The PDK used here is IHP SG13G2 with a modified .lib file: the timing, capacitance and power values were changed, while the .lef, .gds and wire RC files are unchanged. All results below are for the modified .lib, and differ from what the original PDK gives.

**src/rtl/bf_run_sequencer.sv**
```systemverilog
`default_nettype none
//==============================================================================
// Module  : bf_run_sequencer
// Brief   : Boot/run controller for one brainfuck core. Streams a program into
//           code RAM, appends a 0x00 terminator, zeroes the array RAM, releases
//           the core and detects halt. Owns the array-RAM port mux.
//           Define BF_CYCLE_COUNT_EN to add the run_cycles counter output.
// Revision: 1.0 - initial release
//==============================================================================
module bf_run_sequencer #(
    parameter int ADDR_SIZE = 9
) (
    input  logic                 clk,
    input  logic                 reset,
    input  logic                 start,
    input  logic                 abort,
    input  logic                 load_valid,
    input  logic [7:0]           load_data,
    input  logic                 load_last,
    output logic                 load_ready,
    output logic                 code_we,
    output logic [ADDR_SIZE-1:0] code_addr,
    output logic [7:0]           code_wdata,
    output logic                 core_reset,
    input  logic [1:0]           core_state,
    input  logic [ADDR_SIZE-1:0] core_addr_array,
    input  logic [7:0]           core_dout_array,
    input  logic                 core_we_array,
    input  logic [ADDR_SIZE-1:0] dbg_addr,
    output logic [ADDR_SIZE-1:0] arr_addr,
    output logic [7:0]           arr_wdata,
    output logic                 arr_we,
    output logic                 busy,
    output logic                 done,
    output logic                 overflow
`ifdef BF_CYCLE_COUNT_EN
    ,
    output logic [31:0]          run_cycles
`endif
);

    localparam logic [ADDR_SIZE-1:0] c_addr_max = '1;
    localparam logic [ADDR_SIZE-1:0] c_addr_one = ADDR_SIZE'(1);

    typedef enum logic [2:0] {
        S_IDLE  = 3'd0,
        S_LOAD  = 3'd1,
        S_PAD   = 3'd2,
        S_CLEAR = 3'd3,
        S_RUN   = 3'd4,
        S_DONE  = 3'd5
    } state_t;

    state_t                 r_state;
    logic [ADDR_SIZE-1:0]   r_ptr;
    logic [ADDR_SIZE-1:0]   r_clr_addr;
    logic                   r_code_we;
    logic [ADDR_SIZE-1:0]   r_code_addr;
    logic [7:0]             r_code_wdata;
    logic                   r_core_reset;
    logic                   r_overflow;
    logic                   w_accept;
    logic                   w_clear_last;

    // The last code slot is reserved for the terminator, so loading stops one short.
    assign load_ready   = (r_state == S_LOAD) && (r_ptr != c_addr_max);
    assign w_accept     = load_ready && load_valid;
    assign w_clear_last = (r_state == S_CLEAR) && (r_clr_addr == c_addr_max);

    always_ff @(posedge clk or negedge reset) begin
        if (!reset) begin
            r_state      <= S_IDLE;
            r_ptr        <= '0;
            r_clr_addr   <= '0;
            r_code_we    <= 1'b0;
            r_code_addr  <= '0;
            r_code_wdata <= '0;
            r_core_reset <= 1'b0;
            r_overflow   <= 1'b0;
        end else begin
            r_code_we <= 1'b0;
            if (abort) begin
                r_state      <= S_IDLE;
                r_ptr        <= '0;
                r_clr_addr   <= '0;
                r_core_reset <= 1'b0;
            end else begin
                case (r_state)
                    S_IDLE, S_DONE: begin
                        if (start) begin
                            r_state      <= S_LOAD;
                            r_ptr        <= '0;
                            r_overflow   <= 1'b0;
                            r_core_reset <= 1'b0;
                        end
                    end
                    S_LOAD: begin
                        if (w_accept) begin
                            r_code_we    <= 1'b1;
                            r_code_addr  <= r_ptr;
                            r_code_wdata <= load_data;
                            r_ptr        <= r_ptr + c_addr_one;
                            if (load_last) begin
                                r_state <= S_PAD;
                            end
                        end else if (r_ptr == c_addr_max) begin
                            r_overflow <= 1'b1;
                            r_state    <= S_PAD;
                        end
                    end
                    S_PAD: begin
                        r_code_we    <= 1'b1;
                        r_code_addr  <= r_ptr;
                        r_code_wdata <= 8'h00;
                        r_clr_addr   <= '0;
                        r_state      <= S_CLEAR;
                    end
                    S_CLEAR: begin
                        if (w_clear_last) begin
                            r_state      <= S_RUN;
                            r_core_reset <= 1'b1;
                        end else begin
                            r_clr_addr <= r_clr_addr + c_addr_one;
                        end
                    end
                    S_RUN: begin
                        if (core_state == 2'd3) begin
                            r_state <= S_DONE;
                        end
                    end
                    default: begin
                        r_state <= S_IDLE;
                    end
                endcase
            end
        end
    end

    // Array RAM owner: sequencer while clearing, core while running, host when done.
    always_comb begin
        arr_addr  = '0;
        arr_wdata = 8'h00;
        arr_we    = 1'b0;
        case (r_state)
            S_CLEAR: begin
                arr_addr = r_clr_addr;
                arr_we   = 1'b1;
            end
            S_RUN: begin
                arr_addr  = core_addr_array;
                arr_wdata = core_dout_array;
                arr_we    = core_we_array;
            end
            S_DONE: begin
                arr_addr = dbg_addr;
            end
            default: begin
                arr_addr = '0;
            end
        endcase
    end

    assign code_we    = r_code_we;
    assign code_addr  = r_code_addr;
    assign code_wdata = r_code_wdata;
    assign core_reset = r_core_reset;
    assign overflow   = r_overflow;
    assign done       = (r_state == S_DONE);
    assign busy       = (r_state == S_LOAD) || (r_state == S_PAD) ||
                        (r_state == S_CLEAR) || (r_state == S_RUN);

`ifdef BF_CYCLE_COUNT_EN
    logic [31:0] r_run_cycles;

    always_ff @(posedge clk or negedge reset) begin
        if (!reset) begin
            r_run_cycles <= '0;
        end else if (abort) begin
            r_run_cycles <= '0;
        end else if (w_clear_last) begin
            r_run_cycles <= '0;
        end else if ((r_state == S_RUN) && (r_run_cycles != 32'hFFFF_FFFF)) begin
            r_run_cycles <= r_run_cycles + 32'd1;
        end
    end

    assign run_cycles = r_run_cycles;
`else
    // No run-cycle counter in this build.
`endif

endmodule
`default_nettype wire

```
**config.mk**
```make
export PLATFORM = ihp-sg13g2
export DESIGN_NAME = bf_run_sequencer
export DESIGN_NICKNAME = d
export VERILOG_FILES = /design/src/rtl/bf_run_sequencer.sv
export SDC_FILE = /design/constraint.sdc
export NUM_CORES = 1
export LEC_CHECK = 0
export BUFFER_PORTS_ARGS = -buffer_cell sg13g2_buf_2
export CORE_MARGIN = 17
export CORE_UTILIZATION = 40
export CTS_BUF_LIST = sg13g2_buf_16
export CTS_CLUSTER_SIZE = 4
export DETAILED_ROUTE_END_ITERATION = 7
export LIB_FILES = /design/modified/sg13g2_stdcell_typ_1p20V_25C.lib
export PLACE_DENSITY = 0.66
export SYNTH_ARGS = -nofsm -noshare
export SYNTH_HDL_FRONTEND = slang
export SYNTH_SLANG_ARGS = --single-unit
```
**constraint.sdc**
```tcl
create_clock -name clk -period 1.6 [get_ports clk]
set_clock_uncertainty 0.15 [all_clocks]
set_input_delay 0.08 -clock clk [delete_from_list [all_inputs] [get_ports clk]]
set_output_delay 0.08 -clock clk [all_outputs]
set_load 0.03 [all_outputs]
```
**ihp-sg13g2_excerpts/config.mk**
```make
# Some lines of ihp-sg13g2/config.mk
# The design's config.mk overrides what is set with ?=.
export DONT_USE_CELLS += \
sg13g2_lgcp_1 \
sg13g2_sighold \
sg13g2_slgcp_1 \
sg13g2_dfrbp_2
export MIN_ROUTING_LAYER    ?= Metal2
export MAX_ROUTING_LAYER    ?= Metal5
```
**ihp-sg13g2_excerpts/tech.lef**
```lef
# Some lines of ihp-sg13g2/lef/sg13g2_tech.lef
LAYER Metal2
  TYPE ROUTING ;
  DIRECTION VERTICAL ;
  PITCH 0.48 ;
  WIDTH 0.20 ;
END Metal2
LAYER Metal3
  TYPE ROUTING ;
  DIRECTION HORIZONTAL ;
  PITCH 0.42 ;
  WIDTH 0.20 ;
END Metal3
LAYER Metal4
  TYPE ROUTING ;
  DIRECTION VERTICAL ;
  PITCH 0.48 ;
  WIDTH 0.20 ;
END Metal4
LAYER Metal5
  TYPE ROUTING ;
  DIRECTION HORIZONTAL ;
  PITCH 0.42 ;
  WIDTH 0.20 ;
END Metal5
# Some lines of ihp-sg13g2/lef/sg13g2_stdcell.lef
SITE CoreSite
  CLASS CORE ;
  SIZE 0.48 BY 3.78 ;
END CoreSite
```
**ihp-sg13g2_excerpts/setRC.tcl**
```tcl
# Some lines of ihp-sg13g2/setRC.tcl
# kohm/um and pF/um, for estimates until the routed wires are extracted.
set_layer_rc -layer Metal2 -resistance 2.53519E-03 -capacitance 1.69121E-04
set_layer_rc -layer Metal3 -resistance 1.54329E-03 -capacitance 1.82832E-04
set_layer_rc -layer Metal4 -resistance 6.31424E-04 -capacitance 1.66454E-04
set_layer_rc -layer Metal5 -resistance 6.84051E-04 -capacitance 8.57431E-05
set_wire_rc -signal -resistance 2.07259E-03 -capacitance 1.73072E-04
set_wire_rc -clock -resistance 2.48603E-03 -capacitance 1.44812E-04
```
**ihp-sg13g2_excerpts/modified/cells.lib**
```liberty
/* Modified .lib (not the original IHP SG13G2 values) */
/* An excerpt, not the whole library; the values are the modified ones that the flow read. Cells:
   for some kinds of gate, the type with the most total area after synthesis of the first run. Some
   cells of the worst setup path after layout of the first run are included. Some of that path's
   arcs have their delay table, with only the index points near the path's slews and loads. Further
   tables are examples, with their first few index points only. Other cells, attributes and tables
   are omitted. */
/* /design/modified/sg13g2_stdcell_typ_1p20V_25C.lib (modified) */
library (sg13g2_stdcell_typ_1p20V_25C) {
  delay_model : table_lookup;
  capacitive_load_unit (1,pf);
  leakage_power_unit : "1pW";
  time_unit : "1ns";
  voltage_unit : "1V";
  nom_voltage : 1.2;
  power_lut_template (POWER_7x7ds1) {
    variable_1 : input_transition_time;
    variable_2 : total_output_net_capacitance;
  }
  lu_table_template (TIMING_DELAY_7x7ds1) {
    variable_1 : input_net_transition;
    variable_2 : total_output_net_capacitance;
  }
  power_lut_template (passive_POWER_7x1ds1) {
    variable_1 : input_transition_time;
  }
  cell (sg13g2_a21oi_1) {
    area : 9.072;
    cell_leakage_power : 56.0937;
    pin (Y) {
      direction : "output";
      function : "!((A1*A2)+B1)";
      max_capacitance : 0.3;
      timing () {
        related_pin : "A1";
        timing_sense : negative_unate;
        timing_type : combinational;
        cell_rise (TIMING_DELAY_7x7ds1) {
          index_1 ("0.0186, 0.0966");
          index_2 ("0.001, 0.0234");
          values ( \
            "0.0478484, 0.182277", \
            "0.0741008, 0.215385" \
          );
        }
      }
    }
    pin (A1) {
      direction : "input";
      capacitance : 0.0037674;
    }
    pin (A2) {
      direction : "input";
      capacitance : 0.00381186;
    }
    pin (B1) {
      direction : "input";
      capacitance : 0.00359786;
    }
  }
  cell (sg13g2_and2_1) {
    area : 9.072;
    cell_leakage_power : 118.345;
    pin (X) {
      direction : "output";
      function : "(A*B)";
      max_capacitance : 0.3;
      timing () {
        related_pin : "A";
        timing_sense : positive_unate;
        timing_type : combinational;
        cell_rise (TIMING_DELAY_7x7ds1) {
          index_1 ("0.0186, 0.0966, 0.174");
          index_2 ("0.001, 0.0234");
          values ( \
            "0.0974573, 0.198571", \
            "0.144776, 0.24732", \
            "0.175828, 0.279587" \
          );
        }
      }
    }
    pin (A) {
      direction : "input";
      capacitance : 0.00300022;
    }
    pin (B) {
      direction : "input";
      capacitance : 0.00299262;
    }
  }
  cell (sg13g2_buf_1) {
    area : 7.2576;
    cell_leakage_power : 62.8807;
    pin (X) {
      direction : "output";
      function : "A";
      max_capacitance : 0.3;
      timing () {
        related_pin : "A";
        timing_sense : positive_unate;
        timing_type : combinational;
        cell_fall (TIMING_DELAY_7x7ds1) {
          index_1 ("0.0966, 0.174");
          index_2 ("0.001, 0.0234, 0.039");
          values ( \
            "0.091465, 0.152086, 0.189481", \
            "0.1128, 0.174906, 0.212419" \
          );
        }
      }
    }
    pin (A) {
      direction : "input";
      capacitance : 0.0026029;
    }
  }
  cell (sg13g2_dfrbpq_1) {
    area : 48.9888;
    cell_leakage_power : 275.679;
    pin (Q) {
      direction : "output";
      function : "IQ";
      max_capacitance : 0.3;
      timing () {
        related_pin : "CLK";
        timing_sense : non_unate;
        timing_type : rising_edge;
        cell_rise (TIMING_DELAY_7x7ds1) {
          index_1 ("0.0186, 0.0966, 0.174");
          index_2 ("0.001, 0.0234");
          values ( \
            "0.212584, 0.301316", \
            "0.263681, 0.353195", \
            "0.298591, 0.38794" \
          );
        }
      }
    }
    pin (CLK) {
      direction : "input";
      capacitance : 0.00312974;
      internal_power () {
        rise_power (passive_POWER_7x1ds1) {
          index_1 ("0.0186, 0.0966, 0.174");
          values ( \
            "0.0102735, 0.00991427, 0.00993882" \
          );
        }
      }
    }
    pin (D) {
      direction : "input";
      capacitance : 0.00160417;
    }
    pin (RESET_B) {
      direction : "input";
      capacitance : 0.00574793;
    }
    ff (IQ,IQN) {
      clear : "RESET_B'";
      clocked_on : "CLK";
      next_state : "D";
    }
  }
  cell (sg13g2_inv_1) {
    area : 5.4432;
    cell_leakage_power : 34.6518;
    pin (Y) {
      direction : "output";
      function : "!(A)";
      max_capacitance : 0.3;
      timing () {
        related_pin : "A";
        timing_sense : negative_unate;
        timing_type : combinational;
        cell_rise (TIMING_DELAY_7x7ds1) {
          index_1 ("0.0186, 0.0966");
          index_2 ("0.001, 0.0234");
          values ( \
            "0.0277623, 0.114611", \
            "0.0537751, 0.171962" \
          );
        }
      }
    }
    pin (A) {
      direction : "input";
      capacitance : 0.0026954;
    }
  }
  cell (sg13g2_mux2_1) {
    area : 18.144;
    cell_leakage_power : 120.706;
    pin (X) {
      direction : "output";
      function : "(!S*A0)+(S*A1)";
      max_capacitance : 0.3;
      timing () {
        related_pin : "A0";
        timing_sense : positive_unate;
        timing_type : combinational;
        cell_rise (TIMING_DELAY_7x7ds1) {
          index_1 ("0.0186, 0.0966, 0.174");
          index_2 ("0.001, 0.0234, 0.039");
          values ( \
            "0.0777625, 0.147273, 0.190965", \
            "0.112718, 0.182556, 0.226343", \
            "0.136505, 0.207222, 0.25115" \
          );
        }
      }
      internal_power () {
        related_pin : "S";
        rise_power (POWER_7x7ds1) {
          index_1 ("0.0186, 0.0966, 0.174");
          index_2 ("0.001, 0.0234");
          values ( \
            "0.00962138, 0.0100248", \
            "0.00952456, 0.00990753", \
            "0.00949148, 0.00979941" \
          );
        }
      }
    }
    pin (A0) {
      direction : "input";
      capacitance : 0.00372594;
    }
    pin (A1) {
      direction : "input";
      capacitance : 0.00386538;
    }
    pin (S) {
      direction : "input";
      capacitance : 0.00676742;
    }
  }
  cell (sg13g2_nand2_1) {
    area : 7.2576;
    cell_leakage_power : 45.4975;
    pin (Y) {
      direction : "output";
      function : "!(A*B)";
      max_capacitance : 0.3;
    }
    pin (A) {
      direction : "input";
      capacitance : 0.00392486;
    }
    pin (B) {
      direction : "input";
      capacitance : 0.00405024;
    }
  }
  cell (sg13g2_nand2_2) {
    area : 10.8864;
    pin (Y) {
      direction : "output";
      function : "!(A*B)";
      max_capacitance : 0.6;
      timing () {
        related_pin : "B";
        timing_sense : negative_unate;
        timing_type : combinational;
        cell_fall (TIMING_DELAY_7x7ds1) {
          index_1 ("0.0966, 0.174, 0.3294");
          index_2 ("0.001, 0.0468, 0.078");
          values ( \
            "0.0527671, 0.156541, 0.218372", \
            "0.0650682, 0.185567, 0.2502", \
            "0.0804427, 0.233221, 0.305612" \
          );
        }
      }
    }
    pin (A) {
      direction : "input";
      capacitance : 0.0076046;
    }
    pin (B) {
      direction : "input";
      capacitance : 0.00776986;
    }
  }
  cell (sg13g2_nor2_1) {
    area : 7.2576;
    cell_leakage_power : 63.0219;
    pin (Y) {
      direction : "output";
      function : "!(A+B)";
      max_capacitance : 0.3;
      timing () {
        related_pin : "A";
        timing_sense : negative_unate;
        timing_type : combinational;
        cell_rise (TIMING_DELAY_7x7ds1) {
          index_1 ("0.0186, 0.0966");
          index_2 ("0.001, 0.0234");
          values ( \
            "0.0448843, 0.185021", \
            "0.0702033, 0.218323" \
          );
        }
      }
    }
    pin (A) {
      direction : "input";
      capacitance : 0.00386166;
    }
    pin (B) {
      direction : "input";
      capacitance : 0.00370721;
    }
  }
  cell (sg13g2_o21ai_1) {
    area : 9.072;
    cell_leakage_power : 91.1808;
    pin (Y) {
      direction : "output";
      function : "!((A1+A2)*B1)";
      max_capacitance : 0.3;
      timing () {
        related_pin : "A1";
        timing_sense : negative_unate;
        timing_type : combinational;
        cell_fall (TIMING_DELAY_7x7ds1) {
          index_1 ("0.0186, 0.0966, 0.174");
          index_2 ("0.001, 0.0234");
          values ( \
            "0.0514404, 0.156936", \
            "0.0812655, 0.195976", \
            "0.0997735, 0.228991" \
          );
        }
      }
      internal_power () {
        related_pin : "B1";
        rise_power (POWER_7x7ds1) {
          index_1 ("0.0186, 0.0966, 0.174");
          index_2 ("0.001, 0.0234, 0.039");
          values ( \
            "0.00181245, 0.00236207, 0.00235391", \
            "0.00164831, 0.00210947, 0.00215118", \
            "0.001807, 0.00195466, 0.00210059" \
          );
        }
      }
    }
    pin (A1) {
      direction : "input";
      capacitance : 0.00451788;
    }
    pin (A2) {
      direction : "input";
      capacitance : 0.0044764;
    }
    pin (B1) {
      direction : "input";
      capacitance : 0.0043009;
    }
  }
  cell (sg13g2_or4_1) {
    area : 14.5152;
    cell_leakage_power : 101.769;
    pin (X) {
      direction : "output";
      function : "(A+B+C+D)";
      max_capacitance : 0.3;
      timing () {
        related_pin : "B";
        timing_sense : positive_unate;
        timing_type : combinational;
        cell_fall (TIMING_DELAY_7x7ds1) {
          index_1 ("0.0186, 0.0966, 0.174");
          index_2 ("0.001, 0.0234");
          values ( \
            "0.183138, 0.270941", \
            "0.20993, 0.29789", \
            "0.229934, 0.318511" \
          );
        }
      }
    }
    pin (A) {
      direction : "input";
      capacitance : 0.00320893;
    }
    pin (B) {
      direction : "input";
      capacitance : 0.00309647;
    }
    pin (C) {
      direction : "input";
      capacitance : 0.00305584;
    }
    pin (D) {
      direction : "input";
      capacitance : 0.00295404;
    }
  }
  cell (sg13g2_xor2_1) {
    area : 14.5152;
    cell_leakage_power : 120.131;
    pin (X) {
      direction : "output";
      function : "(A^B)";
      max_capacitance : 0.3;
      timing () {
        related_pin : "A";
        timing_sense : non_unate;
        timing_type : combinational;
        cell_rise (TIMING_DELAY_7x7ds1) {
          index_1 ("0.0186, 0.0966, 0.174");
          index_2 ("0.001, 0.0234, 0.039");
          values ( \
            "0.0681224, 0.221174, 0.325998", \
            "0.101314, 0.25957, 0.364735", \
            "0.121626, 0.291891, 0.397937" \
          );
        }
      }
    }
    pin (A) {
      direction : "input";
      capacitance : 0.0064347;
    }
    pin (B) {
      direction : "input";
      capacitance : 0.00575188;
    }
  }
}
```
The following results are with the modified .lib, not the original.
Word level (Yosys, flattened, before mapping)
Index checks and enable logic that the tools add are counted.
- $add $sub $neg: 2
- bitwise operators: 1
- reductions and logical operators: 19
- mux-type cells: 32
- eq/ne operators: 20
- operators with widths (operator ; number):
    $mux 9 ; 6
    $pmux 9 s2 ; 3
    $pmux 9 s3 ; 1
    $mux 3 ; 7
    $add 9x1->9 const B ; 2
    $eq 9x9->1 const B ; 2
    $mux 8 ; 2
    $pmux 8 s2 ; 1
    $ne 3x3->1 const B ; 5
    $pmux 3 s5 ; 1
    $reduce_and 5->1 ; 2
    $ne 9x9->1 const B ; 1
    $reduce_and 3->1 ; 3
    $reduce_bool 3->1 ; 3
    $pmux 1 s2 ; 4
    $mux 1 ; 7
    $eq 3x2->1 const B ; 2
    $eq 3x3->1 const B ; 2
    $ne 2x2->1 const B ; 3
    $ne 4x3->1 const B ; 1
    $ne 4x4->1 const B ; 1
    $reduce_bool 2->1 ; 2
    $eq 3x1->1 const B ; 1
    $logic_and 1x1->1 ; 3
    other kinds (7) ; 9
- bits of input ports: 43
- flip-flop bits (word level): 41
- output and inout port bits: 41

Logic depth before layout (Yosys ltp)
Gate-level depths: netlist of the first run.
- depth in word-level cells: 6
- gate-level depth with buffers: 8
- mapped depth without buffers: 5

Worst setup path before layout of the first run
Ideal clock, no wire load.
- path type: flip-flop to flip-flop
- from: reg r_ptr[5]
- to: reg r_ptr[7]
- data required time: 1264 ps
- cell stages (with the launch flop): 7
- arrival time: 1214 ps
- period minus slack after synthesis: 1550 ps
- path slack: 50 ps
- cell sequence: dfrbpq_1 -> nand4_1 -> or4_1 -> buf_4 -> a221oi_1 -> o21ai_1 -> o21ai_1
- cells in the longest elaborated chain, start to end: 5
- elaborated cells on any way between the ends: 9
- RTL lines (element ; line ; source):
    start: declaration ; 55 ; logic [ADDR_SIZE-1:0] r_ptr;
    start signal: assignment ; 102 ; r_ptr <= r_ptr + c_addr_one;
    branches (longest 5 deep; another with $add 9x1->9) ; - ;
Parallel ways; which one is timed is not known. The select of a mux whose other input is x is not followed.
A chain may end at the register's enable or synchronous reset.

Final worst setup path of the first run
- from: reg r_ptr[4]
- to: reg r_ptr[4]
The elaborated chain is that of the path after synthesis.

Use of the excerpt's cells after synthesis of the first run
- cells by type (cell type ; number ; area of all instances (µm²)):
    dfrbpq_1 ; 41 ; 2008.5
    o21ai_1 ; 31 ; 281.2
    mux2_1 ; 15 ; 272.2
    nand2_1 ; 25 ; 181.4
    inv_1 ; 27 ; 147.0
    a21oi_1 ; 16 ; 145.2
    and2_1 ; 15 ; 136.1
    nor2_1 ; 18 ; 130.6
    buf_1 ; 6 ; 43.5
    xor2_1 ; 3 ; 43.5
    or4_1 ; 2 ; 29.0
    nand2_2 ; 1 ; 10.9
    other types (16) ; 68 ; 741.6
    all cells ; 268 ; 4170.9

Worst setup path after layout of the first run, arc by arc
Extracted parasitics: loads include the wires, and delays are computed at the effective capacitance, not at the whole load.
- path type: flip-flop to flip-flop
- launch clock arrival: 0.1824 ns
- arc by arc (cell type ; arc ; transitions ; input wire delay (ns) ; input transition (ns) ; fanout ; load capacitance (pF) ; cell delay (ns) ; arrival at the output (ns)):
    dfrbpq_1 ; CLK->Q ; rise->rise ; 0.0000 ; 0.0256 ; 3 ; 0.0206 ; 0.2946 ; 0.4770
    nand2_2 ; B->Y ; rise->fall ; 0.0004 ; 0.1236 ; 3 ; 0.0194 ; 0.1010 ; 0.5783
    or4_1 ; B->X ; fall->fall ; 0.0002 ; 0.0708 ; 4 ; 0.0202 ; 0.2762 ; 0.8547
    buf_1 ; A->X ; fall->fall ; 0.0003 ; 0.1020 ; 1 ; 0.0059 ; 0.1062 ; 0.9613
    a22oi_1 ; A1->Y ; fall->rise ; 0.0001 ; 0.0322 ; 4 ; 0.0188 ; 0.1674 ; 1.1288
    buf_1 ; A->X ; rise->rise ; 0.0002 ; 0.1947 ; 1 ; 0.0098 ; 0.1433 ; 1.2723
    o21ai_1 ; A1->Y ; rise->fall ; 0.0002 ; 0.0565 ; 1 ; 0.0081 ; 0.1006 ; 1.3730
    a21oi_1 ; A1->Y ; fall->rise ; 0.0001 ; 0.0809 ; 1 ; 0.0061 ; 0.1009 ; 1.4740
- arrival time: 1.4741 ns
- data required time: 1.4490 ns
- path slack: -0.0251 ns

The following results are with the modified .lib, not the original.
==> out/metrics.cfg, run 1 <==
[run_status]
violations = setup timing
status = finished, violations left

[grt]
grtUsageTotal_pct = 7.239
grt_use_metal3_pct = 10.41
grt_max_degree = 9
grt_use_metal4_pct = 0
grt-ovfl-total = 0
grt_pass1_vias = 2370
grt_pass1_wl_um = 14980
antenna_found_initial = 0
grt_busiest_layer = Metal2
metal2_usage_pct = 19.63

[critical_path]
rr_startpoint = r_ptr[4]
r2r_cells = 7
critPathTopFamily = simple AND/OR/NAND/NOR gates
cp_common_cell = buf_1
critPathMaxStageDelay_ns = 0.29
critical_path.max_fanout = 4
regToRegEndpoint = r_ptr[4]
timing.critical_path.cells = nand2_2, or4_1, buf_1, a22oi_1, buf_1, o21ai_1, a21oi_1
cp-start-kind = register
required_ns = 1.45
cp-end-kind = register
crit_type = reg -> reg
slowest_stage = dfrbpq_1
reg2reg_slack_ns = -0.03
cp.arrival_ns = 1.47
crit_buf_inv = 2

[clock_network]
cts.reportedPaths.clkPinSlew_ns = 0.03
h-tree-depth = 3
cts.sinks = 41
clk_latency_ns = 0.18
cts.root.buffer_cell = buf_16
cts_buffer_depth = 2
cts_tree = built
numCtsBuffers = 9

[placed_design]
dp_cells = 388
pre_cts_ws_ns = 0.005982
place_area_um2 = 5213
dp_hpwl_um = 7696
port_buffers = 83
place_congestion = 0.4942

[finish]
antenna_cells = 0
areaGrowthSynthToFinish_pct = 44.24
fin_nets = 460
fillers = 568
fin_cells = 422
final_cell_area_um2 = 6017
drive_gt1_share_pct = 29.15

[hold_path]
min_path_cells = 4
min_to = overflow
holdCritStartpoint = start
hold_path.class = in -> reg

[sta]
layout_setup_ws_ns = -0.02506
hold_viol_final = 0
setup_tns_ns = -0.02506
period_share_pct = 101.6
period_needed_ns = 1.625
worst_slew_pin_slew_ns = 0.3004
fanout_violations = 0
setup_viol = 1
rsz0062_at_grt = yes
drv_slew = 0
max_freq_mhz = 615.4
slew_headroom_pct = 88.02

[yosys]
syn_area_um2 = 4171
ys_seq_area_share_pct = 48.16
synth.avg_cell_area_um2 = 15.56
synth_cells = 268
yosysWarnings = 1
syn-num-nets = 311
yosys.area_share.simple_pct = 21.62
yosys_register_bits = 41
synth.distinct_cells = 28
synth_compound_area_share_pct = 15.35
synth_comb_area_leader = simple AND/OR/NAND/NOR gates
synth_mux_area_share_pct = 6.525
synthXorXnorAreaFrac_pct = 1.740
ys.flop_type = dfrbpq_1

[floorplanning]
die_h_um = 136.1
row_count = 26
dieArea_um2 = 18530
tapCellCount = 0
die_w_um = 136.1
core_area_um2 = 10000
ios = 84
start_util_pct = 41.71

[detailed_routing]
drt_iter0_markers = 136
via_count = 2364
ant_nets = 0
drc = 0
wirelength_um = 9865
first_pass_iters = 4
wl_metal3_um = 3837
drt-vias-per-instance = 5.602
metal2_length_um = 5787
metal4_length_um = 240
wire_per_inst_um = 23.38

[power]
pwr-share-comb_pct = 29.8
p_seq_share_pct = 38.6
net-switching-power_mw = 1.108
clkPwrFrac_pct = 31.6
p_leak_nw = 150.9
peakVddDrop_v = 0.004547
power_density_nw_per_um2 = 676.3
power_mw = 4.069
p_int_mw = 2.961
swShare_pct = 27.22

[run]
drv_cap = 0

worst register-to-register path: stages, from the launching register on:
cell	delay [ns]
dfrbpq_1	0.29
nand2_2	0.10
or4_1	0.28
buf_1	0.11
a22oi_1	0.17
buf_1	0.14
o21ai_1	0.10
a21oi_1	0.10
final cells by class:
class	count	area, µm²	share of cell area [%]
clock buffers	9	408.2	6.785
flip-flops and latches	41	2018	33.53
multi-input cells	188	1905	31.66
inverters	27	147.0	2.443
repair buffers	150	1501	24.94
clock inverters	7	38.10	0.6333
logic make-up (layout without fill, tap and decap cells):
family | after synthesis | in the layout
xor gates and xnor gates | 5 | 5
AOI/OAI and AO/OA | 65 | 65
buffers and inverters | 39 | 193
muxes | 15 | 15
DFF | 41 | 41
and+or+nand+nor | 103 | 103
power groups by stage:
stage               Sequential [mW]  Combinational, mW  Clock, mW
global placement               1.57               1.06          0
finish                         1.57               1.21       1.29
floorplan                      1.67              0.599          0
detailed placement             1.57               1.08          0
CTS                            1.56               1.11       1.30
global route                   1.59               1.30       1.34
timing repair:
action / CTS / global route
setup endpoints to repair: 18 / 38
gates resized for setup: 7 / 23
pin swaps: 1 / 6
hold buffers: 8 / 0
setup buffers: 2 / 8
hold endpoints to repair: 8 / 0
cells in the final DEF (no fill, tap or decap), types with 3 or more instances in the layout:
master	instances
nand3_1	11
buf_16	10
buf_4	4
nor3_1	5
nor2b_2	4
nand4_1	6
o21ai_1	31
mux2_1	15
and2_1	13
a21oi_1	16
a221oi_1	4
nor2b_1	5
nand2_1	24
nor2_1	18
a22oi_1	12
dfrbpq_2	5
dlygate4sd3_1	8
xor2_1	3
buf_2	87
nand2b_1	6
buf_8	7
inv_1	34
dfrbpq_1	36
buf_1	43
registers in the layout (all words and copies together), names as in the netlist:
| signal | flops |
|---|---|
| code_addr | 9 |
| r_clr_addr | 9 |
| r_ptr | 9 |
| code_wdata | 8 |
| r_state | 3 |
| code_we | 1 |
| core_reset | 1 |
| overflow | 1 |
metal layers:
| layer | vias to the layer above | part of all wire [%] |
|---|---|---|
| Metal5 | - | 0 |
| Metal4 | 0 | 2.4 |
| Metal3 | 48 | 39 |
| Metal2 | 1061 | 59 |
| Metal1 | 1255 | - |
synthesized netlist by cell type (3+ instances only):
cell / instances / area [µm²]
a21oi_1: 16 / 145.2
a221oi_1: 4 / 58.06
a22oi_1: 12 / 130.2
and2_1: 15 / 136.1
buf_1: 6 / 43.55
buf_4: 3 / 43.55
dfrbpq_1: 41 / 2009
inv_1: 27 / 147.0
mux2_1: 15 / 272.2
nand2_1: 25 / 181.4
nand2b_1: 6 / 54.43
nand3_1: 11 / 99.79
nand4_1: 6 / 65.32
nor2_1: 18 / 130.6
nor2b_1: 8 / 72.58
nor3_1: 5 / 45.36
o21ai_1: 31 / 281.2
xor2_1: 3 / 43.55
metrics by stage:
step / utilization, % / hold slack (ns)
2_1_floorplan: - / 0.06193
3_3_place_gp: 52.12 / 0.1506
3_5_place_dp: 52.12 / 0.1519
4_1_cts: 58.25 / 0.02552
5_1_grt: 60.16 / 0.04207
6_report: 60.16 / 0.03448
worst max-delay path by stage:
stage	startpoint	end	slack (ns)	depth (start not counted)
floorplan	r_ptr[5]	r_ptr[7]	0.05	6
global placement	r_ptr[8]	code_addr[5]	0.09	6
detailed placement	r_state[0]	r_clr_addr[2]	0.006	6
CTS	r_state[0]	arr_addr[4]	-0.01	6
global route	r_ptr[2]	r_ptr[4]	-0.09	7
finish	r_ptr[4]	r_ptr[4]	-0.03	7
No activity file was read; power rests on OpenSTA's default activity.
==> inputs of run 2 (changes only) <==
--- a/config.mk
+++ b/config.mk
@@ -11,6 +11,7 @@
 export CTS_BUF_LIST = sg13g2_buf_16
 export CTS_CLUSTER_SIZE = 4
 export DETAILED_ROUTE_END_ITERATION = 7
+export GPL_TIMING_DRIVEN = 0
 export LIB_FILES = /design/modified/sg13g2_stdcell_typ_1p20V_25C.lib
 export PLACE_DENSITY = 0.66
 export SYNTH_ARGS = -nofsm -noshare
The following results are with the modified .lib, not the original.
==> run 2 against run 1 <==
  * The flow still finishes with violations (setup timing)
  * Setup slack got worse by 0.023 ns
  * Design area rose by 7.9%
  * Combinational power rose by 25%
  * Hold slack improved by 0.0038 ns
  * Global-route usage rose by 0.85 points
  * Critical path depth rose by 1
  * Die area did not move
  * First-iteration DRC count rose by 39%
  * Sequential share of layout area fell by 2.3 points
  * Critical path type unchanged
==> out/metrics.cfg, run 2 (synthesis gave the netlist of run 1 again) <==
[floorplanning]
row_count = 26  ; unchanged
die_h_um = 136.1  ; unchanged
die_w_um = 136.1  ; unchanged
tapCellCount = 0  ; unchanged
core_area_um2 = 10000  ; unchanged
dieArea_um2 = 18530  ; unchanged
ios = 84  ; unchanged
start_util_pct = 41.71  ; unchanged

[hold_path]
min_path_cells = 4  ; unchanged
hold_path.class = in -> reg  ; unchanged
min_to = overflow  ; unchanged
holdCritStartpoint = start  ; unchanged

[power]
net-switching-power_mw = 1.218  ; was 1.108 mW
p_leak_nw = 149.4  ; was 150.9 nW
power_mw = 4.374  ; was 4.069 mW
pwr-share-comb_pct = 34.5  ; was 29.8%
p_seq_share_pct = 35.9  ; was 38.6%
swShare_pct = 27.86  ; was 27.22%
peakVddDrop_v = 0.006561  ; was 0.004547 V
clkPwrFrac_pct = 29.6  ; was 31.6%
power_density_nw_per_um2 = 673.6  ; was 676.3 nW/µm²
p_int_mw = 3.156  ; was 2.961 mW

[sta]
rsz0062_at_grt = yes  ; unchanged
hold_viol_final = 0  ; unchanged
worst_slew_pin_slew_ns = 0.4130  ; was 0.3004 ns
layout_setup_ws_ns = -0.04793  ; was -0.02506 ns
period_share_pct = 103.0  ; was 101.6%
setup_viol = 23  ; was 1
drv_slew = 0  ; unchanged
max_freq_mhz = 606.8  ; was 615.4 MHz
fanout_violations = 0  ; unchanged
slew_headroom_pct = 83.53  ; was 88.02%
period_needed_ns = 1.648  ; was 1.625 ns

[placed_design]
dp_hpwl_um = 7701  ; was 7696 µm
port_buffers = 83  ; unchanged
place_congestion = 0.4987  ; was 0.4942
pre_cts_ws_ns = -0.4977  ; was 0.005982 ns

[detailed_routing]
first_pass_iters = 4  ; unchanged
wl_metal3_um = 4286  ; was 3837 µm
wire_per_inst_um = 25.85  ; was 23.38 µm
drc = 0  ; unchanged
ant_nets = 0  ; unchanged
drt_iter0_markers = 189  ; was 136
wirelength_um = 11220  ; was 9865 µm
metal2_length_um = 6622  ; was 5787 µm
via_count = 2544  ; was 2364
drt-vias-per-instance = 5.862  ; was 5.602
highest_layer = Metal5  ; was Metal4
metal4_length_um = 286  ; was 240 µm

[critical_path]
critPathMaxStageDelay_ns = 0.27  ; was 0.29 ns
regToRegEndpoint = code_addr[2]  ; was r_ptr[4]
crit_type = reg -> reg  ; unchanged
rr_startpoint = r_ptr[2]  ; was r_ptr[4]
cp.arrival_ns = 1.52  ; was 1.47 ns
critical_path.max_fanout = 8  ; was 4
reg2reg_slack_ns = -0.05  ; was -0.03 ns
cp_common_cell = buf_8  ; was buf_1
cp-start-kind = register  ; unchanged
cp-end-kind = register  ; unchanged
required_ns = 1.47  ; was 1.45 ns
r2r_cells = 8  ; was 7
timing.critical_path.cells = nand4_1, or4_1, buf_8, a22oi_1, buf_2, buf_8, buf_16, mux2_1  ; was nand2_2, or4_1, buf_1, a22oi_1, buf_1, o21ai_1, a21oi_1
slowest_stage = dfrbpq_2  ; was dfrbpq_1

[clock_network]
cts.sinks = 41  ; unchanged
numCtsBuffers = 9  ; unchanged
cts.reportedPaths.clkPinSlew_ns = 0.03  ; about the same
cts.root.buffer_cell = buf_16  ; unchanged
clk_latency_ns = 0.18  ; about the same
h-tree-depth = 3  ; unchanged
cts_tree = built  ; unchanged
cts_buffer_depth = 2  ; unchanged

[finish]
utilization_pct = 64.93  ; was 60.16%
fillers = 482  ; was 568
antenna_cells = 0  ; unchanged
fin_nets = 472  ; was 460
layout_commonest_cell = buf_2  ; unchanged
areaGrowthSynthToFinish_pct = 55.68  ; was 44.24%
drive_gt1_share_pct = 38.25  ; was 29.15%
layout_common_cells = buf_2 (84), buf_1 (40), o21ai_1 (31), dfrbpq_1 (31), inv_1 (25)  ; was buf_2 (87), buf_1 (43), dfrbpq_1 (36)

[run_status]
violations = setup timing  ; unchanged
status = finished, violations left  ; unchanged

[run]
drv_cap = 0  ; unchanged

[grt]
grt_max_degree = 9  ; unchanged
grt_pass1_wl_um = 16810  ; was 14980 µm
grtUsageTotal_pct = 8.090  ; was 7.239%
grt-ovfl-total = 0  ; unchanged
antenna_found_initial = 0  ; unchanged
grt_pass1_vias = 2614  ; was 2370

==> run 2: what timing repair did <==
item / CTS / global route
hold buffers: 8 / 0
endpoints found under the setup margin: 59 / 52
pin swaps: 7 / 13
setup buffers: 24 / 19
gates resized for setup: 62 / 38
hold endpoints to repair: 8 / 0
==> run 2: worst max-delay path: cells and delay by family (launching register included) <==
family,cells,cell delay (ns)
compound gates,1,0.07
mux,1,0.15
buf+inv,4,0.45
simple gates,2,0.39
flops,1,0.27
==> run 2: metrics by stage <==
stage	hold WS, ns	instances	cell area (µm²)	setup TNS, ns
finish	0.03824	434	6494	-0.4477
global route	0.04451	434	6494	-1.645
CTS	0.03022	416	6134	-0.08869
detailed placement	0.1536	370	5062	-15.20
global placement	0.1521	351	4924	-3.394
floorplan	0.06193	268	4171	0
==> run 2: layer usage <==
layer / up-vias / track usage [%]
Metal1: 1288 / -
Metal3: 71 / 11.71
Metal2: 1182 / 21.84
Metal4: 3 / 0
Metal5: - / 0
==> run 2: how the worst max path moves through the flow <==
stage	startpoint	endpoint	slack, ns
2_1_floorplan	r_ptr[5]	r_ptr[7]	0.05
3_3_place_gp	r_state[0]	arr_addr[6]	-0.19
3_5_place_dp	r_ptr[0]	code_addr[1]	-0.50
4_1_cts	r_ptr[2]	code_addr[1]	-0.02
5_1_grt	r_ptr[2]	code_addr[7]	-0.09
6_report	r_ptr[2]	code_addr[2]	-0.05
==> run 2: power groups by stage <==
| stage | Clock (mW) | Combinational (mW) | Sequential, mW |
|---|---|---|---|
| after floorplan | 0 | 0.599 | 1.67 |
| after global placement | 0 | 1.00 | 1.57 |
| after detailed placement | 0 | 1.05 | 1.57 |
| after CTS | 1.31 | 1.36 | 1.56 |
| after global routing | 1.35 | 1.60 | 1.58 |
| final | 1.29 | 1.51 | 1.57 |
==> run 2: layout make-up <==
| cell class | instances | area [µm²] | share of cell area, % |
|---|---|---|---|
| flip-flops and latches | 41 | 2027 | 31.21 |
| multi-input cells | 188 | 1952 | 30.06 |
| repair buffers | 152 | 1725 | 26.57 |
| clock buffers | 9 | 408.2 | 6.287 |
| plain buffers | 10 | 176.0 | 2.710 |
| inverters | 27 | 166.9 | 2.571 |
| clock inverters | 7 | 38.10 | 0.5868 |
==> inputs of run 3 (changes only) <==
--- a/config.mk
+++ b/config.mk
@@ -5,8 +5,8 @@
 export SDC_FILE = /design/constraint.sdc
 export NUM_CORES = 1
 export LEC_CHECK = 0
-export BUFFER_PORTS_ARGS = -buffer_cell sg13g2_buf_2
-export CORE_MARGIN = 17
+export ABC_AREA = 1
+export BUFFER_PORTS_ARGS = -buffer_cell sg13g2_buf_4
 export CORE_UTILIZATION = 40
 export CTS_BUF_LIST = sg13g2_buf_16
 export CTS_CLUSTER_SIZE = 4
The following results are with the modified .lib, not the original.
==> run 3 against run 2 <==
  * The run still ends with setup timing unresolved
  * Cell count is 12% higher
  * Utilization up 5.7 points
  * Wire length increased by 2.6%
  * Total power is 11% higher
  * Non-clock buffer count is 14 higher
  * Die area up 1.9%
  * Highest routed layer unchanged
==> out/metrics.cfg, run 3 <==
[finish]
fillers = 482  ; unchanged
final_cell_area_um2 = 7067  ; was 6494 µm²
antenna_cells = 0  ; unchanged
fin_nets = 523  ; was 472
areaGrowthSynthToFinish_pct = 68.54  ; was 55.68%
drive_gt1_share_pct = 39.38  ; was 38.25%
layout_commonest_cell = buf_4  ; was buf_2
layout_common_cells = buf_4 (86), nand2_1 (70), buf_1 (56)  ; was buf_2 (84), buf_1 (40), o21ai_1 (31), dfrbpq_1 (31), inv_1 (25)

[floorplanning]
tapCellCount = 0  ; unchanged
core_area_um2 = 10000  ; unchanged
ios = 84  ; unchanged
die_h_um = 137.4  ; was 136.1 µm
start_util_pct = 41.93  ; was 41.71%
die_w_um = 137.4  ; was 136.1 µm
row_count = 26  ; unchanged
dieArea_um2 = 18870  ; was 18530 µm²

[critical_path]
timing.critical_path.cells = nand2_2, nor2b_2, nand4_1, nor2b_2, nand3_1, nand2_2, nand2_2, nand2_2, buf_8, buf_16, nand2_2, o21ai_1  ; was nand4_1, or4_1, buf_8, a22oi_1, buf_2, buf_8, buf_16, mux2_1
critPathMaxStageDelay_ns = 0.26  ; was 0.27 ns
required_ns = 1.45  ; was 1.47 ns
crit_buf_inv = 2  ; was 4
slowest_stage = dfrbpq_2  ; unchanged
r2r_cells = 12  ; was 8
cp-start-kind = register  ; unchanged
cp-end-kind = register  ; unchanged
crit_type = reg -> reg  ; unchanged
cp_common_cell = nand2_2  ; was buf_8
critPathTopFamily = simple AND/OR/NAND/NOR gates  ; was buffers and inverters
critical_path.max_fanout = 8  ; unchanged
path_depth = 12  ; was 8
cp.arrival_ns = 1.53  ; was 1.52 ns

[grt]
grt_max_degree = 9  ; unchanged
grtUsageTotal_pct = 7.934  ; was 8.090%
grt_pass1_wl_um = 17010  ; was 16810 µm
antenna_found_initial = 0  ; unchanged
grt_pass1_vias = 2550  ; was 2614
grt-ovfl-total = 0  ; unchanged

[detailed_routing]
metal2_length_um = 6647  ; was 6622 µm
wirelength_um = 11510  ; was 11220 µm
first_pass_iters = 4  ; unchanged
via_count = 2543  ; was 2544
wl_metal3_um = 4655  ; was 4286 µm
ant_nets = 0  ; unchanged
highest_layer = Metal5  ; unchanged
metal4_length_um = 203  ; was 286 µm
drt_iter0_markers = 243  ; was 189
drt-vias-per-instance = 5.243  ; was 5.862
drc = 0  ; unchanged
wire_per_inst_um = 23.74  ; was 25.85 µm

[yosys]
synth.avg_cell_area_um2 = 13.88  ; was 15.56 µm²
synth_comb_area_leader = simple AND/OR/NAND/NOR gates  ; unchanged
ys_seq_area_share_pct = 47.90  ; was 48.16%
synth_compound_area_share_pct = 9.779  ; was 15.35%
syn-num-nets = 345  ; was 311
ys.flop_type = dfrbpq_1  ; unchanged
synth_most_common_cell = nand2_1  ; was dfrbpq_1
yosys.area_share.simple_pct = 33.84  ; was 21.62%
yosys.area.top_type = dfrbpq_1  ; unchanged
synth.distinct_cells = 24  ; was 28
syn_area_um2 = 4193  ; was 4171 µm²
synthTopCellsByArea = dfrbpq_1 (48%), nand2_1 (17%), o21ai_1 (6.3%), nand3_1 (5.6%), inv_1 (3.8%)  ; was dfrbpq_1 (48%), o21ai_1 (6.7%), mux2_1 (6.5%), nand2_1 (4.4%), inv_1 (3.5%)
yosysTopAreaCellShare_pct = 47.90  ; was 48.16%
synth_mux_area_share_pct = 0  ; was 6.525%
synth_cells = 302  ; was 268
yosysWarnings = 1  ; unchanged
synthXorXnorAreaFrac_pct = 0.6923  ; was 1.740%
yosys_register_bits = 41  ; unchanged
ys_top_cells_by_count = nand2_1 (96), dfrbpq_1 (41), inv_1 (29), o21ai_1 (29), nand3_1 (26)  ; was dfrbpq_1 (41), o21ai_1 (31), inv_1 (27), nand2_1 (25), nor2_1 (18)

[clock_network]
numCtsBuffers = 9  ; unchanged
cts.root.buffer_cell = buf_16  ; unchanged
cts.reportedPaths.clkPinSlew_ns = 0.03  ; about the same
h-tree-depth = 3  ; unchanged
clk_latency_ns = 0.18  ; about the same
cts.sinks = 41  ; unchanged
cts_tree = built  ; unchanged
cts_buffer_depth = 2  ; unchanged

[power]
peakVddDrop_v = 0.009311  ; was 0.006561 V
power_density_nw_per_um2 = 689.8  ; was 673.6 nW/µm²
p_leak_nw = 134.4  ; was 149.4 nW

[run_status]
violations = setup timing  ; unchanged
status = finished, violations left  ; unchanged

[sta]
fanout_violations = 0  ; unchanged
rsz0062_at_grt = yes  ; unchanged
period_share_pct = 105.3  ; was 103.0%
worst_hold_slack_ns = 0.05400  ; was 0.03824 ns
setup_viol = 32  ; was 23
layout_setup_ws_ns = -0.08531  ; was -0.04793 ns
worst_slew_pin_slew_ns = 0.2811  ; was 0.4130 ns
drv_slew = 0  ; unchanged
setup_tns_ns = -1.581  ; was -0.4477 ns
max_freq_mhz = 593.4  ; was 606.8 MHz
slew_headroom_pct = 88.79  ; was 83.53%
period_needed_ns = 1.685  ; was 1.648 ns
hold_viol_final = 0  ; unchanged

[placed_design]
place_congestion = 0.5786  ; was 0.4987
place_area_um2 = 5545  ; was 5062 µm²
dp_hpwl_um = 7988  ; was 7701 µm
port_buffers = 83  ; unchanged

[hold_path]
hold_path.class = in -> reg  ; unchanged
min_path_cells = 4  ; unchanged

[run]
drv_cap = 0  ; unchanged

[run 3: final cells by class]
type	count	area [µm²]	share of cell area (%)
repair buffers	167	2210	31.27
flip-flops and latches	41	2027	28.68
multi-input cells	219	2007	28.40
clock buffers	9	408.2	5.777
inverters	33	225.0	3.184
plain buffers	9	152.4	2.157
clock inverters	7	38.10	0.5392
[run 3: cells by family (layout without fill, tap and decap cells)]
logic type	count (synthesis)	after routing
simple gates	174	174
flops	41	41
xor+xnor	2	2
compound gates	43	43
buf+inv	42	225
[run 3: repair_timing]
item / CTS / global route
hold buffers: 9 / 0
endpoints found under the hold margin: 9 / 0
endpoints found under the setup margin: 59 / 65
setup buffers: 43 / 21
gates resized for setup: 50 / 50
pin swaps: 11 / 10
[run 3: worst paths after layout]
check,end,start,slack (ns)
worst max-delay path,code_wdata[0],r_ptr[1],-0.09
worst min-delay path,r_state[1],abort,0.05
worst max register to register,code_wdata[0],r_ptr[1],-0.09
worst min register to register,code_addr[6],code_addr[6],0.24
max in group asynchronous,code_addr[5],reset,0.16
min in group asynchronous,r_clr_addr[5],reset,0.38
[run 3: where the power goes]
part	internal (mW)	switching [mW]	total, mW
clock	0.920	0.378	1.30
combinational	0.982	0.979	1.96
sequential	1.52	0.0951	1.62
[run 3: stage by stage]
stage	instances	power (mW)	util [%]	worst slack [ns]
final	485	4.875	70.66	-0.08531
after global routing	485	5.061	70.66	-0.1657
after floorplan	302	2.436	-	-0.09276
after global placement	385	2.929	54.21	-0.3550
after CTS	466	4.607	66.47	-0.05934
after detailed placement	402	2.994	55.44	-0.6798
[run 3: layer usage]
layer   up-vias  global-route usage [%]
Metal2     1134                   21.55
Metal4        2                       0
Metal5        -                       0
Metal1     1368                       -
Metal3       39                   11.46
[run 3: worst min-delay path: stages]
cell and delay [ns]:
buf_4 0.09, a21oi_2 0.04, inv_1 0.05, o21ai_1 0.07
